==> config.mk <==
export PLATFORM = asap7
export DESIGN_NAME = tile_cl_write_sink_flat
export DESIGN_NICKNAME = d
export VERILOG_FILES = /design/src/rtl/tile_cl_pkg.sv /design/src/rtl/tile_cl_write_sink_if.sv /design/src/rtl/tile_cl_sink_ram.sv /design/src/rtl/tile_cl_write_sink.sv /design/src/flat_wrapper.sv
export SDC_FILE = /design/constraint.sdc
export NUM_CORES = 2
export LEC_CHECK = 0
export BUFFER_PORTS_ARGS = -buffer_cell BUFx4_ASAP7_75t_R
export CORE_MARGIN = 1
export CORE_UTILIZATION = 30
export CORNER = TC
export CTS_CLUSTER_DIAMETER = 40
export DETAILED_ROUTE_END_ITERATION = 8
export PLACE_DENSITY_LB_ADDON = 0.2
export SETUP_SLACK_MARGIN = 15.0
export SYNTH_ARGS = -nofsm -noshare
export SYNTH_HDL_FRONTEND = slang
export SYNTH_SLANG_ARGS = --single-unit
==> constraint.sdc <==
# times in ps, capacitances in fF
create_clock -name clk -period 1400 [get_ports clk]
set_input_delay 210 -clock clk [delete_from_list [all_inputs] [get_ports clk]]
set_output_delay 210 -clock clk [all_outputs]
set_load 0.5 [all_outputs]
==> src/rtl/tile_cl_pkg.sv <==
// Cache-line constants and types shared by the tile mesh node and its local write sink.
// Size word layout: {shared, exclusive, phymsk}.
package tile_cl_pkg;
   localparam int ADDR_W      = 37;
   localparam int PMSK_W      = 36;
   localparam int DATA_W      = 528;
   localparam int SIZE_W      = PMSK_W + 2;
   localparam int SIZE_SHARED = PMSK_W + 1;
   localparam int SIZE_EXCL   = PMSK_W;

   // Buffer entry control fields; line data lives in a separate RAM.
   typedef struct packed {
      logic              vld;
      logic              expun;
      logic [ADDR_W-1:0] addr;
      logic [SIZE_W-1:0] size;
   } cl_entry_t;

   typedef enum logic [1:0] {
      S_IDLE = 2'd0,
      S_BEAT = 2'd1,
      S_INV  = 2'd2
   } sink_state_e;
endpackage

==> src/rtl/tile_cl_write_sink_if.sv <==
// Delivered-request stream, L2 bank write port and status for the tile write sink.
// Bank handshake: a beat transfers on a cycle with bank_valid & bank_ready; while bank_valid=1 and bank_ready=0 every bank_* signal holds. The request stream has no ready.
interface tile_cl_write_sink_if #(
   parameter int BEATS = 4
) ();
   import tile_cl_pkg::*;
   localparam int BEAT_W = DATA_W / BEATS;
   localparam int BIDX_W = (BEATS > 1) ? $clog2(BEATS) : 1;

   logic              in_valid;
   logic              in_expun;
   logic [DATA_W-1:0] in_data;
   logic [ADDR_W-1:0] in_addr;
   logic [SIZE_W-1:0] in_size;
   logic              almost_full;
   logic              bank_valid;
   logic              bank_ready;
   logic [ADDR_W-1:0] bank_addr;
   logic [BIDX_W-1:0] bank_beat;
   logic [BEAT_W-1:0] bank_data;
   logic              bank_last;
   logic              bank_inv;
   logic              bank_shared;
   logic              bank_excl;
   logic [PMSK_W-1:0] bank_phymsk;
   logic              overflow;
   logic [7:0]        drop_cnt;

   modport master (
      output in_valid, in_expun, in_data, in_addr, in_size, bank_ready,
      input  almost_full, bank_valid, bank_addr, bank_beat, bank_data, bank_last,
             bank_inv, bank_shared, bank_excl, bank_phymsk, overflow, drop_cnt
   );

   modport slave (
      input  in_valid, in_expun, in_data, in_addr, in_size, bank_ready,
      output almost_full, bank_valid, bank_addr, bank_beat, bank_data, bank_last,
             bank_inv, bank_shared, bank_excl, bank_phymsk, overflow, drop_cnt
   );
endinterface

==> src/rtl/tile_cl_sink_ram.sv <==
// Line-data storage for the write sink: one write port, one asynchronous read port
// that returns the selected beat slice of the addressed line.
module tile_cl_sink_ram
   import tile_cl_pkg::*;
#(
   parameter int DEPTH  = 4,
   parameter int BEATS  = 4,
   parameter int PTR_W  = $clog2(DEPTH),
   parameter int BIDX_W = (BEATS > 1) ? $clog2(BEATS) : 1,
   parameter int BEAT_W = DATA_W / BEATS
) (
   input  logic              clk,
   input  logic              i_we,
   input  logic [PTR_W-1:0]  i_waddr,
   input  logic [DATA_W-1:0] i_wdata,
   input  logic [PTR_W-1:0]  i_raddr,
   input  logic [BIDX_W-1:0] i_rbeat,
   output logic [BEAT_W-1:0] o_rdata
);
   logic [DATA_W-1:0] r_mem [DEPTH];

   always_ff @(posedge clk) begin
      if (i_we) r_mem[i_waddr] <= i_wdata;
   end

   assign o_rdata = r_mem[i_raddr][int'(i_rbeat)*BEAT_W +: BEAT_W];
endmodule

==> src/rtl/tile_cl_write_sink.sv <==
// Tile-local sink for delivered cache-line requests: captures without backpressure into a
// coalescing circular buffer and drains each entry to the L2 bank as data beats or one invalidate.
module tile_cl_write_sink
   import tile_cl_pkg::*;
#(
   parameter int DEPTH = 4,
   parameter int BEATS = 4
) (
   input  logic                 clk,
   input  logic                 rst,
   tile_cl_write_sink_if.slave  io,
   output sink_state_e          o_dbg_state
);
   localparam int PTR_W  = $clog2(DEPTH);
   localparam int CNT_W  = $clog2(DEPTH + 1);
   localparam int BIDX_W = (BEATS > 1) ? $clog2(BEATS) : 1;
   localparam int BEAT_W = DATA_W / BEATS;
   localparam logic [BIDX_W-1:0] LAST_BEAT = BIDX_W'(BEATS - 1);

   cl_entry_t         r_ent [DEPTH];
   logic [PTR_W-1:0]  r_wr_ptr, r_rd_ptr;
   logic [CNT_W-1:0]  r_count;
   logic [BIDX_W-1:0] r_beat;
   sink_state_e       r_state;
   logic              r_afull, r_ovf;
   logic [7:0]        r_drop;

   sink_state_e       w_state_nxt;
   logic [BIDX_W-1:0] w_beat_nxt;
   logic              w_draining, w_deq, w_hit, w_coal, w_full, w_alloc, w_drop;
   logic              w_take_next, w_nxt_vld, w_nxt_exp;
   logic [PTR_W-1:0]  w_hit_idx, w_rd_nxt;
   logic [CNT_W-1:0]  w_count_nxt;
   logic [BEAT_W-1:0] w_rdata;

   // The head entry is draining whenever the FSM is out of IDLE.
   assign w_draining = (r_state != S_IDLE);
   assign w_deq      = w_draining && io.bank_ready && ((r_state == S_INV) || (r_beat == LAST_BEAT));

   // Coalescing CAM: pending, non-draining data entries with the same line address.
   always_comb begin
      w_hit     = 1'b0;
      w_hit_idx = '0;
      for (int i = 0; i < DEPTH; i++) begin
         if (r_ent[i].vld && !r_ent[i].expun && (r_ent[i].addr == io.in_addr) &&
             !(w_draining && (PTR_W'(i) == r_rd_ptr))) begin
            w_hit     = 1'b1;
            w_hit_idx = PTR_W'(i);
         end
      end
   end

   // A buffer that frees its head this cycle can accept a new request into that slot.
   assign w_coal      = io.in_valid && !io.in_expun && w_hit;
   assign w_full      = ((r_count - CNT_W'(w_deq)) == CNT_W'(DEPTH));
   assign w_alloc     = io.in_valid && !w_coal && !w_full;
   assign w_drop      = io.in_valid && !w_coal && w_full;
   assign w_count_nxt = r_count + CNT_W'(w_alloc) - CNT_W'(w_deq);
   assign w_rd_nxt    = w_deq ? r_rd_ptr + PTR_W'(1) : r_rd_ptr;

   // Head after this cycle, including a request being allocated straight into it.
   assign w_nxt_vld = r_ent[w_rd_nxt].vld || (w_alloc && (r_wr_ptr == w_rd_nxt));
   assign w_nxt_exp = (w_alloc && (r_wr_ptr == w_rd_nxt)) ? io.in_expun : r_ent[w_rd_nxt].expun;

   always_comb begin
      w_state_nxt = r_state;
      w_beat_nxt  = r_beat;
      w_take_next = 1'b0;
      case (r_state)
         S_IDLE: w_take_next = 1'b1;
         S_BEAT: begin
            if (io.bank_ready) begin
               if (r_beat == LAST_BEAT) w_take_next = 1'b1;
               else                     w_beat_nxt  = r_beat + BIDX_W'(1);
            end
         end
         S_INV:   if (io.bank_ready) w_take_next = 1'b1;
         default: w_state_nxt = S_IDLE;
      endcase
      if (w_take_next) begin
         w_beat_nxt  = '0;
         w_state_nxt = !w_nxt_vld ? S_IDLE : (w_nxt_exp ? S_INV : S_BEAT);
      end
   end

   always_ff @(posedge clk) begin
      if (rst) begin
         for (int i = 0; i < DEPTH; i++) r_ent[i] <= '0;
         r_wr_ptr <= '0;
         r_rd_ptr <= '0;
         r_count  <= '0;
         r_beat   <= '0;
         r_state  <= S_IDLE;
         r_afull  <= 1'b0;
         r_ovf    <= 1'b0;
         r_drop   <= '0;
      end else begin
         if (w_deq) r_ent[r_rd_ptr].vld <= 1'b0;
         if (w_coal) r_ent[w_hit_idx].size <= r_ent[w_hit_idx].size | io.in_size;
         // Allocation comes last so a full-buffer refill of the freed slot wins.
         if (w_alloc) begin
            r_ent[r_wr_ptr] <= '{vld: 1'b1, expun: io.in_expun, addr: io.in_addr, size: io.in_size};
            r_wr_ptr        <= r_wr_ptr + PTR_W'(1);
         end
         if (w_drop) begin
            r_ovf <= 1'b1;
            if (r_drop != 8'hFF) r_drop <= r_drop + 8'd1;
         end
         r_rd_ptr <= w_rd_nxt;
         r_count  <= w_count_nxt;
         r_afull  <= (w_count_nxt >= CNT_W'(DEPTH - 1));
         r_state  <= w_state_nxt;
         r_beat   <= w_beat_nxt;
      end
   end

   tile_cl_sink_ram #(.DEPTH(DEPTH), .BEATS(BEATS)) u_ram (
      .clk     (clk),
      .i_we    (w_coal || w_alloc),
      .i_waddr (w_coal ? w_hit_idx : r_wr_ptr),
      .i_wdata (io.in_data),
      .i_raddr (r_rd_ptr),
      .i_rbeat (r_beat),
      .o_rdata (w_rdata)
   );

   assign io.bank_valid  = w_draining;
   assign io.bank_addr   = r_ent[r_rd_ptr].addr;
   assign io.bank_beat   = r_beat;
   assign io.bank_data   = w_rdata;
   assign io.bank_last   = (r_state == S_INV) || ((r_state == S_BEAT) && (r_beat == LAST_BEAT));
   assign io.bank_inv    = (r_state == S_INV);
   assign io.bank_shared = r_ent[r_rd_ptr].size[SIZE_SHARED];
   assign io.bank_excl   = r_ent[r_rd_ptr].size[SIZE_EXCL];
   assign io.bank_phymsk = r_ent[r_rd_ptr].size[PMSK_W-1:0];
   assign io.almost_full = r_afull;
   assign io.overflow    = r_ovf;
   assign io.drop_cnt    = r_drop;
   assign o_dbg_state    = r_state;
endmodule

==> src/flat_wrapper.sv <==
// flat-port wrapper written by rule: the top's interface ports become plain ports
module tile_cl_write_sink_flat import tile_cl_pkg::*;
#(
   parameter int DEPTH = 4,
   parameter int BEATS = 4
)
  (clk, rst, o_dbg_state, io_in_valid, io_in_expun, io_in_data, io_in_addr, io_in_size, io_bank_ready, io_almost_full, io_bank_valid, io_bank_addr, io_bank_beat, io_bank_data, io_bank_last, io_bank_inv, io_bank_shared, io_bank_excl, io_bank_phymsk, io_overflow, io_drop_cnt);
  tile_cl_write_sink_if #(.BEATS(BEATS)) io_i ();
  input  logic clk;
  input  logic rst;
  output sink_state_e o_dbg_state;
  input wire logic [$bits(io_i.in_valid)-1:0] io_in_valid;
  input wire logic [$bits(io_i.in_expun)-1:0] io_in_expun;
  input wire logic [$bits(io_i.in_data)-1:0] io_in_data;
  input wire logic [$bits(io_i.in_addr)-1:0] io_in_addr;
  input wire logic [$bits(io_i.in_size)-1:0] io_in_size;
  input wire logic [$bits(io_i.bank_ready)-1:0] io_bank_ready;
  output wire logic [$bits(io_i.almost_full)-1:0] io_almost_full;
  output wire logic [$bits(io_i.bank_valid)-1:0] io_bank_valid;
  output wire logic [$bits(io_i.bank_addr)-1:0] io_bank_addr;
  output wire logic [$bits(io_i.bank_beat)-1:0] io_bank_beat;
  output wire logic [$bits(io_i.bank_data)-1:0] io_bank_data;
  output wire logic [$bits(io_i.bank_last)-1:0] io_bank_last;
  output wire logic [$bits(io_i.bank_inv)-1:0] io_bank_inv;
  output wire logic [$bits(io_i.bank_shared)-1:0] io_bank_shared;
  output wire logic [$bits(io_i.bank_excl)-1:0] io_bank_excl;
  output wire logic [$bits(io_i.bank_phymsk)-1:0] io_bank_phymsk;
  output wire logic [$bits(io_i.overflow)-1:0] io_overflow;
  output wire logic [$bits(io_i.drop_cnt)-1:0] io_drop_cnt;
  assign io_i.in_valid = io_in_valid;
  assign io_i.in_expun = io_in_expun;
  assign io_i.in_data = io_in_data;
  assign io_i.in_addr = io_in_addr;
  assign io_i.in_size = io_in_size;
  assign io_i.bank_ready = io_bank_ready;
  assign io_almost_full = io_i.almost_full;
  assign io_bank_valid = io_i.bank_valid;
  assign io_bank_addr = io_i.bank_addr;
  assign io_bank_beat = io_i.bank_beat;
  assign io_bank_data = io_i.bank_data;
  assign io_bank_last = io_i.bank_last;
  assign io_bank_inv = io_i.bank_inv;
  assign io_bank_shared = io_i.bank_shared;
  assign io_bank_excl = io_i.bank_excl;
  assign io_bank_phymsk = io_i.bank_phymsk;
  assign io_overflow = io_i.overflow;
  assign io_drop_cnt = io_i.drop_cnt;
  tile_cl_write_sink #(.DEPTH(DEPTH), .BEATS(BEATS)) u_core (.clk(clk), .rst(rst), .io(io_i), .o_dbg_state(o_dbg_state));
endmodule
======== Word-level counts from Yosys, hierarchy flattened ========
Memory sizes are Yosys's and may differ from the RTL's. A register that Yosys moved wholly into a read port is not among the register bits.
Index checks and enable logic that the tools add are counted.
word-level totals
  flip-flop bits (word level) ............. 21
  RAM bits ................................ 2420
  output and inout bits ................... 224
  memories kept ........................... 2
cells by class
  add/subtract/negate cells ............... 7
  $mul .................................... 1
  order comparisons ....................... 1
  equal/unequal tests ..................... 14
  shift operators ......................... 1
  muxes and demuxes ....................... 42
  bitwise gates (word level) .............. 2
  reduce and logical (&&, ||, !) cells .... 50
memory list
  name                depth  width  rd ports  clocked after Yosys merged registers in  write ports  RTL line                  RTL
  u_core.u_ram.r_mem  4      528    1         1                                        1            tile_cl_sink_ram.sv:20    logic [DATA_W-1:0] r_mem [DEPTH];
  u_core.r_ent        4      77     7         1                                        4            tile_cl_write_sink.sv:20  cl_entry_t r_ent [DEPTH];
operators with widths
  operator                                                                             count
  528-bit by 11-bit variable part select with 132-bit output                           1
  77-bit two-way mux                                                                   3
  77-bit OR reduction                                                                  3
  37-bit equality test                                                                 4
  38-bit bitwise OR                                                                    1
  2-bit two-way mux                                                                    16
  1-bit logical AND                                                                    25
  1-bit two-way mux                                                                    22
  1-bit zero test                                                                      11
  8-bit by 1-bit adder with 8-bit output, second input constant                        1
  2-bit by 6-bit multiplier with 8-bit output, second input constant                   1
  8-bit != test, second input constant                                                 1
  2-bit by 1-bit adder with 2-bit output, second input constant                        3
  3-bit by 1-bit subtractor with 3-bit output                                          2
  2-bit equality test, first input constant                                            2
  2-bit equality test, second input constant                                           2
  2-bit zero test                                                                      2
  1-bit logical OR                                                                     4
  3-bit by 1-bit adder with 3-bit output                                               1
  3-bit equality test, second input constant                                           1
  3-bit by 2-bit greater-or-equal comparator with 1-bit output, second input constant  1
  1-bit case mux with 3 select lines                                                   1
  3-bit AND reduction                                                                  1
  3-bit OR reduction                                                                   1
  other kinds (8)                                                                      8

======== Depth between registers and ports, before layout ========
An unclocked memory read counts as a cell.
  word-level depth ........................ 18
  mapped depth ............................ 16

======== Modules after synthesis ========
From an unflattened synthesis, not the netlist that was laid out.
unflattened totals
  cell total of the unflattened synthesis .. 13205
  area total of the unflattened synthesis .. 1670.810 µm²
modules (own cells, without submodules)
  module              instances  cells an instance  area each (µm²)
  tile_cl_sink_ram    1          10711              1364.032
  tile_cl_write_sink  1          2494               306.778

======== Least setup slack after synthesis ========
No wires, ideal clock.
  path kind ............................... input port to flip-flop
  start ................................... in io_in_addr[12]
  end ..................................... reg u_core.r_afull, in the netlist u_core.io.almost_full
  arrival time ............................ 681.9 ps
  slack ................................... 698.7 ps
  stages .................................. 15
  path buffers ............................ 3
  cell sequence ........................... BUFx2 XNOR2x2 OR4x1 OR4x1 OR4x1 AND2x4 AO21x2 BUFx3 BUFx2 AND3x1 FAx1 XNOR2x2 XNOR2x2 AND2x2 AO21x1
on the way
  longest elaborated chain between the ends .. 14
  elaborated cells on any way between the ends .. 23
RTL lines
  element                                                         RTL line                   RTL
  start: declaration                                              flat_wrapper.sv:15         input wire logic [$bits(io_i.in_addr)-1:0] io_in_addr;
  37-bit equality test                                            tile_cl_write_sink.sv:45   if (r_ent[i].vld && !r_ent[i].expun && (r_ent[i].addr == io.in_addr) &&
  1-bit logical AND (2 in series)                                 tile_cl_write_sink.sv:45
  1-bit two-way mux (3 in series)                                 tile_cl_write_sink.sv:45
  1-bit two-way mux *                                             tile_cl_write_sink.sv:45
  1-bit logical AND *                                             tile_cl_write_sink.sv:54   assign w_coal = io.in_valid && !io.in_expun && w_hit;
  1-bit zero test *                                               tile_cl_write_sink.sv:56   assign w_alloc = io.in_valid && !w_coal && !w_full;
  1-bit logical AND * (2 in series)                               tile_cl_write_sink.sv:56
  3-bit by 1-bit adder with 3-bit output *                        tile_cl_write_sink.sv:58   assign w_count_nxt = r_count + CNT_W'(w_alloc) - CNT_W'(w_deq);
  3-bit by 1-bit subtractor with 3-bit output *                   tile_cl_write_sink.sv:58
  3-bit by 2-bit greater-or-equal comparator with 1-bit output *  tile_cl_write_sink.sv:111  r_afull <= (w_count_nxt >= CNT_W'(DEPTH - 1));
  end signal: assignment                                          tile_cl_write_sink.sv:111
  end: declaration                                                tile_cl_write_sink.sv:25   logic r_afull, r_ovf;
Every way passes the cells marked *; elsewhere a longest branch is shown, timed or not.
A chain may end at the register's enable or synchronous reset.

==> results by group <==
Status
  • Status: complete, but fails checks
  • Failing checks: slew limit

Clock network
  • Clock Path Buffers: 4
  • H-tree levels: 4
  • Setup Fix Bufs, Post-CTS: 0
  • Cts hold-fix bufs: 0
  • CTS Buf Count: 152
  • Insertion delay to the later sink of the worst-skew pair: 129 ps
  • Post_cts resized: 0
  • CTS tree: built
  • CTS Root Cell: BUFx16f
  • CTS clk-pin slew, worst paths: 16 ps
  • Num Clock Sinks: 2,441

Global routing
  • Global-route wire length before repair: 71,400 um
  • Vias in the first global route: 98,300
  • All-Layer GR Usage: 0.101
  • GRT overflow: 0
  • Pin count of the biggest net entering global routing: 135

Yosys
  • Seq/Total Area, Yosys: 0.421
  • Top_reg_cell synth: DFFHQNx1
  • Adder-Cell Fraction of Synth Area: 0.000121
  • Post-synthesis register bit count: 2,441
  • Syn avg cell area: 0.132 sq um
  • Top cell type by total area after synthesis: DFFHQNx1
  • Ranking of synthesized cells by area: DFFHQNx1 42%, NOR2x1 11%, AO21x1 9.5%, AO21x2 7.5%, OA21x2 6.5%
  • Syn Nets: 13,500
  • Gate Count Post-Synth: 12,900
  • Post-synthesis simple-gate area fraction: 0.209
  • Syn Std Cell Area: 1690 sq um
  • Syn. warnings: 1
  • Distinct cells, synth: 40
  • Largest family of logic cells by synthesized area: compound AO/OA/AOI/OAI gates
  • Compound-gate portion of the synthesized area: 0.294
  • Area share of the leading cell type in the synthesized netlist: 0.421
  • Post-synthesis xor/xnor area fraction: 0.00912
  • Fraction of registers with async set/reset: 0

Setup path
  • Worst EP required: 1190 ps
  • Critical path arrival: 892 ps
  • Crit-path slowest cell: DFFHQNx3
  • Most common cell on crit path: BUFx3
  • CP endpoint kind: primary output
  • Crit path max fanout: 84
  • Startpoint types: flop
  • Slowest stage delay, CP: 93 ps
  • Critical path class: reg2out
  • Sequence of cells on the critical path: BUFx3 > INVx4 > BUFx3 > BUFx10 > BUFx24 > AO21x1 > OR2x2 > OA211x2 > OR3x1 > NAND2x1 > BUFx4

Power
  • Psw: 0.00322 W
  • Share of power burned in registers: 0.416
  • VDD IR max: 2070 uV
  • Pwr/cell area: 6030 nW/um^2
  • Combinational share of power: 0.394
  • Sw frac: 0.295
  • LEAKAGE: 1630 nW
  • Internal Power: 0.00770 W
  • Clock power frac: 0.191

Timing
  • Worst slew margin: -0.0491
  • Final Max Slew Viols: 18
  • Final setup skew: 17.1 ps
  • Final period util: 0.787
  • Hold Vio Cnt, Final: 0
  • Worst-Margin Slew: 336 ps
  • Final setup violation count: 0
  • Final min period: 1102 ps
  • RSZ-0062 raised after global routing: no
  • F_max: 0.907 GHz
  • Setup TNS: 0 ps

Die
  • DIE WIDTH: 77.1 um
  • Core footprint: 5610 sq um
  • Die height: 77.1 um
  • Starting Density: 0.301
  • Top Ports: 832
  • Die area: 5940 sq um
  • Cell Rows: 277

Cells and area
  • Fraction of layout cells with a size suffix above 1: 0.401
  • Area growth, synth to finish: 7.10%
  • ANT cells: 0
  • Fillers: 25,900
  • Fin cells: 14,000
  • Final nets: 13,500

Placement
  • Post-DP HPWL: 34,300 um
  • Inst Count DP: 13,700
  • GP Congestion: 0.590
  • Port bufs: 831

Detailed routing
  • Via density: 8.27
  • M3 wire length: 21,600 um
  • Vias: 116,000
  • # DRC: 0
  • Per-cell routed wire length: 3.76 um
  • M2 WL: 24,100 um
  • 1st-pass router iterations: 8
  • Post-Route WL: 52,600 um
  • Detail Route Antenna Nets: 0
  • M4 Wirelength: 4100 um
  • Initial DRC Count: 2,353

Min path
  • Worst Hold Class: reg2reg

Job
  • Max-Cap Viols: 0
[final cells by class]
cell class / instances / area (sq um) / share of cell area
flip-flops and latches: 2441 / 712 / 0.393
inverters: 197 / 8.81 / 0.00486
clock buffers: 241 / 79.8 / 0.0441
repair buffers: 1017 / 110 / 0.0610
multi-input cells: 9110 / 868 / 0.479
well taps: 972 / 28.3 / 0.0156
clock inverters: 28 / 4.91 / 0.00271
[worst max-delay path: cells and delay by family, from the launching register on]
kind	cells	cell delay, ps
buf+inv	6	326
compound gates	2	93
simple gates	3	117
flops	1	93
[final timing paths]
path	start	to	slack, ps	cells after the start
min reg2reg	u_core.r_ent[2][15]	u_core.r_ent[2][15]	67	2
max reg2reg	u_core.r_rd_ptr[1]	u_core.u_ram.r_mem[3][269]	467	14
min	u_core.r_ent[2][15]	u_core.r_ent[2][15]	67	2
max	u_core.r_rd_ptr[1]	io_bank_data[85]	298	11
[layout by cell type, fill, tap and decap left out, types with 20 or more instances in the layout]
cell type	count
OR3x1	290
BUFx10	45
OR2x2	293
NOR2x1	2211
XNOR2x2	84
AO32x1	89
OAI21x1	247
AO21x2	1242
INVx1	192
NAND2x1	282
OR5x1	21
BUFx3	93
BUFx2	28
AO22x1	20
OA211x2	377
AOI21x1	28
AO221x1	47
AO21x1	1841
BUFx24	157
DFFHQNx1	2437
OR4x1	38
OA21x2	1076
AND2x2	837
BUFx4f	25
BUFx4	830
BUFx6f	62
[through the flow]
stage                     total power (W)  utilization  setup slack, ps  hold WS [ps]  cell area (sq um)
after floorplan                   0.00811            -              699          62.8               1690
after global placement            0.00891        0.307              441          66.9               1720
after detailed placement          0.00891        0.307              439          67.0               1720
after CTS                          0.0110        0.322              327          67.2               1810
after global routing               0.0113        0.323              260          68.5               1810
final                              0.0109        0.323              298          67.0               1810
[cells by family after synthesis]
| family | Yosys count |
|---|---|
| flip-flops | 2441 |
| buffers and inverters | 1313 |
| adder cells (fa/ha/maj) | 1 |
| XOR/XNOR | 96 |
| AO/OA/AOI/OAI | 4996 |
| AND/OR/NAND/NOR | 4017 |
[sequential cells by signal, indices dropped and copies added (netlist names)]
register,count
u_core.r_count,3
u_core.io.almost_full,1
u_core.io.drop_cnt,8
u_core.u_ram.r_mem,2112
u_core.io.overflow,1
u_core.o_dbg_state,2
u_core.r_rd_ptr,2
u_core.io.bank_beat,2
u_core.r_ent,308
u_core.r_wr_ptr,2
[power groups by stage]
stage                     combinational, W  clock [W]  sequential (W)
after detailed placement           0.00430          0         0.00461
after global routing               0.00452    0.00217         0.00460
after CTS                          0.00432    0.00211         0.00454
after global placement             0.00429          0         0.00462
after floorplan                    0.00357          0         0.00455
final                              0.00430    0.00208         0.00454
[synth_stat cells (4+ instances only)]
cell      number
AO22x1        20
INVx1        197
BUFx12f       52
AO221x1       47
OR4x1         38
OAI21x1      247
BUFx2        651
XOR2x2        10
AO21x1      1842
AO21x2      1241
AOI22x1        4
AOI21x1       28
DFFHQNx1    2441
XNOR2x2       84
OR3x1        290
BUFx3        291
NOR3x1         8
NAND2x1      282
NOR2x1      2211
OR2x2        293
AND3x1        18
OA21x2      1076
OA211x2      377
BUFx6f       105
BUFx4f        15
AND2x2       837
AND4x1        11
AO32x1        89
OR5x1         21
OAI22x1       18
[metal layers]
metal | part of all wire | global-route usage | vias to the layer above
M1 | - | - | 43700
M2 | 0.46 | 0.260 | 66400
M3 | 0.41 | 0.174 | 4816
M4 | 0.078 | 0.0307 | 948
M5 | 0.053 | 0.0332 | 10
M6 | 0.000019 | 0 | 2
M7 | 0 | 0 | -
Note: power is estimated with default switching activity, not from simulation.
